`src/rtl/dm_arbiter.sv`:
```
// rtl/dm_arbiter.sv - two-requester data-memory arbiter with byte-enabled read-modify-write stores
module dm_arbiter #(
    parameter bit PRIO_FIXED = 1'b0
) (
    input  logic        clk,
    input  logic        reset,
    input  logic        r0_req,
    input  logic        r0_we,
    input  logic [3:0]  r0_be,
    input  logic [31:0] r0_addr,
    input  logic [31:0] r0_wdata,
    output logic        r0_ack,
    output logic [31:0] r0_rdata,
    input  logic        r1_req,
    input  logic        r1_we,
    input  logic [3:0]  r1_be,
    input  logic [31:0] r1_addr,
    input  logic [31:0] r1_wdata,
    output logic        r1_ack,
    output logic [31:0] r1_rdata,
    output logic        busy,
    output logic [31:0] dm_addr,
    output logic [31:0] dm_wd,
    output logic        dm_we,
    input  logic [31:0] dm_rd
);

    typedef enum logic [1:0] {IDLE, ACCESS, WRITE, DONE} state_t;

    state_t      state_q;
    logic        win_q;
    logic        we_q;
    logic [3:0]  be_q;
    logic [29:0] addr_q;
    logic [31:0] wdata_q;
    logic [31:0] merge_q;
    logic        last_grant_q;
    logic        r0_ack_q;
    logic        r1_ack_q;
    logic [31:0] r0_rdata_q;
    logic [31:0] r1_rdata_q;
    logic        dm_we_q;

    logic        grant_d;
    logic        sel_we;
    logic [3:0]  sel_be;
    logic [29:0] sel_addr;
    logic [31:0] sel_wdata;
    logic [31:0] merge_wd;
    logic        unused_addr_lsbs;

    // Byte offset bits never reach DM; the word address is all that is latched.
    assign unused_addr_lsbs = ^{r0_addr[1:0], r1_addr[1:0]};

    // Winner selection: a lone requester wins; ties go to port 0 (fixed) or away from the last grant.
    always_comb begin
        grant_d = 1'b0;
        if (r0_req && r1_req) begin
            grant_d = PRIO_FIXED ? 1'b0 : ~last_grant_q;
        end else begin
            grant_d = r1_req;
        end
    end

    assign sel_we    = grant_d ? r1_we    : r0_we;
    assign sel_be    = grant_d ? r1_be    : r0_be;
    assign sel_addr  = grant_d ? r1_addr[31:2] : r0_addr[31:2];
    assign sel_wdata = grant_d ? r1_wdata : r0_wdata;

    // Merge enabled store bytes over the word read back during ACCESS.
    always_comb begin
        merge_wd = merge_q;
        for (int i = 0; i < 4; i++) begin
            if (be_q[i]) begin
                merge_wd[8*i +: 8] = wdata_q[8*i +: 8];
            end
        end
    end

    // Main sequencer: grant, DM access, optional write-back, one-cycle ack.
    always_ff @(posedge clk) begin
        if (!reset) begin
            state_q      <= IDLE;
            win_q        <= 1'b0;
            we_q         <= 1'b0;
            be_q         <= 4'h0;
            addr_q       <= 30'h0;
            wdata_q      <= 32'h0;
            merge_q      <= 32'h0;
            last_grant_q <= 1'b1;
            r0_ack_q     <= 1'b0;
            r1_ack_q     <= 1'b0;
            r0_rdata_q   <= 32'h0;
            r1_rdata_q   <= 32'h0;
            dm_we_q      <= 1'b0;
        end else begin
            case (state_q)
                IDLE: begin
                    if (r0_req || r1_req) begin
                        win_q        <= grant_d;
                        last_grant_q <= grant_d;
                        we_q         <= sel_we;
                        be_q         <= sel_be;
                        addr_q       <= sel_addr;
                        wdata_q      <= sel_wdata;
                        dm_we_q      <= sel_we && (sel_be == 4'hF);
                        state_q      <= ACCESS;
                    end
                end
                ACCESS: begin
                    if (we_q && (be_q != 4'hF) && (be_q != 4'h0)) begin
                        merge_q <= dm_rd;
                        dm_we_q <= 1'b1;
                        state_q <= WRITE;
                    end else begin
                        if (!we_q) begin
                            if (win_q) begin
                                r1_rdata_q <= dm_rd;
                            end else begin
                                r0_rdata_q <= dm_rd;
                            end
                        end
                        dm_we_q  <= 1'b0;
                        r0_ack_q <= ~win_q;
                        r1_ack_q <= win_q;
                        state_q  <= DONE;
                    end
                end
                WRITE: begin
                    dm_we_q  <= 1'b0;
                    r0_ack_q <= ~win_q;
                    r1_ack_q <= win_q;
                    state_q  <= DONE;
                end
                DONE: begin
                    r0_ack_q <= 1'b0;
                    r1_ack_q <= 1'b0;
                    state_q  <= IDLE;
                end
                default: begin
                    state_q <= IDLE;
                end
            endcase
        end
    end

    // Write strobe is gated by reset so an aborted access never touches DM.
    assign dm_we    = dm_we_q & reset;
    assign dm_wd    = dm_we ? ((state_q == WRITE) ? merge_wd : wdata_q) : 32'h0;
    assign dm_addr  = {addr_q, 2'b00};
    assign busy     = (state_q != IDLE);
    assign r0_ack   = r0_ack_q;
    assign r1_ack   = r1_ack_q;
    assign r0_rdata = r0_rdata_q;
    assign r1_rdata = r1_rdata_q;

endmodule

```
`config.mk`:
```
export PLATFORM = asap7
export DESIGN_NAME = dm_arbiter
export DESIGN_NICKNAME = d
export VERILOG_FILES = /design/src/rtl/dm_arbiter.sv
export SDC_FILE = /design/constraint.sdc
export NUM_CORES = 1
export LEC_CHECK = 0
export BUFFER_PORTS_ARGS = -buffer_cell BUFx2_ASAP7_75t_R
export CORE_MARGIN = 1
export CORE_UTILIZATION = 52
export CORNER = BC
export DETAILED_ROUTE_END_ITERATION = 7
export PLACE_DENSITY_LB_ADDON = 0.25
export SLEW_MARGIN = 20
export SYNTH_ARGS = -nofsm -noshare
export SYNTH_HDL_FRONTEND = slang
export SYNTH_SLANG_ARGS = --single-unit
```
`constraint.sdc`:
```
# times in ps, capacitances in fF
create_clock -name clk -period 380 [get_ports clk]
set_input_delay 19 -clock clk [delete_from_list [all_inputs] [get_ports clk]]
set_output_delay 19 -clock clk [all_outputs]
set_load 2 [all_outputs]
```
==> run_results.csv <==
group,metric,value,unit
finish,layout_commonest_cell,"BUFx2",
yosys,syn_avg_cell_area,0.1223,um^2
run,max-cap-violations,0,
pwr,clkPwrFrac,28.4,%
grt,grt_pass1_wl,4.711,mm
finish,multi_input_area,58.48,um^2
pwr,p_switching,0.6684,mW
critical_path,arrival,273,ps
yosys,yosysSeqAreaShare,40.12,%
critical_path,crit_slowest_cell,"DFFHQNx1",
detailed_routing,avgRoutedWirePerCell,2.006,um
finish,fin_nets,1598,
floorplanning,core_area,231.9,um^2
timing,rsz0062_at_grt,"no",
clock_network,cts_resized,0,
timing,max_slew_margin,50.98,%
pwr,pwr_density_cell,13160,nW/um^2
finish,area_growth_syn_to_layout,30.52,%
timing,slew_violations,0,
timing,fin_skew,3.655,ps
clock_network,cts_made_buffers,17,
yosys,synth_top_cell_area_share,40.12,%
yosys,syn_inst,1010,
timing,setup_tns,0,ps
critical_path,worst-setup-path-type,"flop to output port",
clock_network,cts_num_sinks,170,
yosys,synth_seq_cells,170,
finish,n_antenna_cell,0,
placed_design,hpwl,1.940,mm
grt,grt_pass1_vias,9764,
detailed_routing,ant_nets,0,
detailed_routing,routed_wl,3.105,mm
worst_hold_path,worstHoldStart,"dm_rd[8]",
placed_design,preCtsSetupSlack,119.3,ps
clock_network,ctsLongestPathBuffers,2,
detailed_routing,firstDrtPassIters,4,
grt,grt_usage,11.71,%
timing,tightest_slew,156.9,ps
floorplanning,die_x,17.41,um
critical_path,path_cells,"INVx3, AND3x1, NAND2x1, OA211x2, BUFx2",
clock_network,htreeDepth,4,
pwr,intPower,1.453,mW
floorplanning,die_area,303.2,um^2
timing,timing.fmax,3420,MHz
critical_path,rr_worst_depth,4,
detailed_routing,viasPerCell,6.995,
critical_path,rr_endpoint,"merge_q[0]",
worst_hold_path,min_to,"r1_rdata[8]",
finish,drive_gt1_share,56.20,%
critical_path,end_kind,"output port",
timing,hold_viol,0,
timing,min_period,292.4,ps
worst_hold_path,hold_class,"primary input to flop",
pwr,p_comb_share,29.8,%
finish,layout_common_cells,"BUFx2, OA211x2, DFFHQNx1",
critical_path,rr_startpoint,"be_q[1]",
placed_design,port_buffers,299,
floorplanning,ios,306,
placed_design,gp_congestion,0.5485,
finish,regArea,49.57,um^2
yosys,synth.area.top_cells,"DFFHQNx1, OA211x2, NAND2x1, AO21x1, INVx1",
yosys,syn_area,123.6,um^2
yosys,yosys.area.top_type,"DFFHQNx1",
clock_network,clkSlewWorstSetupHoldPaths,15,ps
clock_network,clkLatencyLatePin,62,ps
detailed_routing,drtIter0Drc,300,
clock_network,cts_tree,"done",
critical_path,max_stage_delay,64,ps
detailed_routing,drc,0,
finish,fillCellCount,1186,
critical_path,reg2reg_setup_slack,115,ps
timing,layout_setup_ws,87.59,ps
critical_path,required,361,ps
pwr,swShare,31.50,%
pwr,power_frac_seq,41.9,%
yosys,ys_types,27,
critical_path,critPathLaunchType,"flop",
floorplanning,row_count,56,
timing,period_share,76.95,%
detailed_routing,dr_total_vias,10830,
grt,grt_max_degree,169,
yosys,yosys_warnings,1,
floorplanning,die-height,17.41,um
pwr,ir_drop,0.006085,V
clock_network,cts-root-buf,"BUFx4",
pwr,p_leak,102.2,nW
timing,setup_viol_count_final,0,
worst_hold_path,worstHoldPathCells,4,
critical_path,crit_fanout,16,
floorplanning,start_util,53.28,%
status,status,"completed",
grt,gr-total-overflow,0,
-- Yosys cell counts (all sizes together) --
cell type  number
AND4            1
AO32            1
TIELO           1
AND2            3
OR2             2
OA31            1
NOR2            3
XNOR2           1
OAI22           1
AO21          101
BUF           101
NAND2         167
AND5            1
INV           167
OR4             5
OA21            5
DFFHQN        170
AO22            1
OAI21           5
AND3            6
OA211         263
OR3             3
AOI21           1
-- final cells by class --
cell class / instances / share of cell area [%]
tap: 112 / 2.025
clock buffer: 19 / 2.378
tie: 2 / 0.05425
sequential: 170 / 30.74
timing repair buffer: 495 / 22.69
multi-input combinational: 571 / 36.27
clock inverter: 12 / 1.302
inverter: 167 / 4.548
-- how the worst max path moves through the flow --
stage,from,endpoint,slack (ps),cells after the start
floorplan,state_q[1],dm_wd[14],197,7
global placement,be_q[1],merge_q[5],122,4
CTS,state_q[1],dm_wd[12],88,5
global route,state_q[1],dm_wd[12],78,5
finish,state_q[1],dm_wd[12],88,5
detailed placement,be_q[1],merge_q[4],119,4
-- power groups by stage --
| stage | Clock [mW] | Sequential (mW) | Combinational (mW) |
|---|---|---|---|
| final | 0.602 | 0.888 | 0.632 |
| after floorplan | 0 | 0.898 | 0.482 |
| after global placement | 0 | 0.910 | 0.579 |
| after detailed placement | 0 | 0.909 | 0.583 |
| after global routing | 0.623 | 0.893 | 0.661 |
| after CTS | 0.604 | 0.889 | 0.620 |
-- stage by stage --
step / hold slack (ps) / utilization, % / power, mW / cell area (um^2) / instances
after floorplan: 27.54 / - / 1.380 / 123.6 / 1011
after global placement: 44.28 / 61.14 / 1.488 / 141.8 / 1331
after detailed placement: 44.14 / 61.14 / 1.491 / 141.8 / 1331
after CTS: 0.03715 / 68.50 / 2.112 / 158.8 / 1515
after global routing: 0.06464 / 69.54 / 2.177 / 161.3 / 1548
final: 1.633 / 69.54 / 2.122 / 161.3 / 1548
-- routing by layer --
metal / wire [um] / part of all wire (%) / vias up / GRT usage (%)
M1: - / - / 4268 / -
M2: 1141 / 37 / 5502 / 27.30
M3: 1359 / 44 / 886 / 21.21
M4: 437 / 14 / 173 / 5.571
M5: 167 / 5.4 / 0 / 3.730
M6: 0 / 0 / 0 / 0
M7: 0 / 0 / - / 0
-- worst max-delay path, delay by kind of cell (launching register included) --
kind / cells / cell delay, ps
compound gates: 1 / 30
buf+inv: 2 / 41
simple gates: 2 / 71
flops: 1 / 64
-- what timing repair did --
item | CTS | global route
setup buffers | 0 | 0
hold buffers | 153 | 33
hold endpoints to repair | 166 | 41
-- cells by family after synthesis --
kind of cell	count (synthesis)	share of synthesized area, %
DFF	170	40.12
xor gates and xnor gates	1	0.1298
buffers and inverters	268	12.54
other	1	0.03540
AOI/OAI and AO/OA	379	33.46
and+or+nand+nor	191	13.71
-- flip-flops by register name, summed over array words and instances, names as in the netlist --
register and flops:
addr_q 30, be_q 4, dm_we_q 1, last_grant_q 1, merge_q 32, r0_ack 1
r0_rdata 32, r1_ack 1, r1_rdata 32, state_q 2, wdata_q 32, we_q 1
win_q 1
Note: power is estimated with default switching activity, not from simulation.
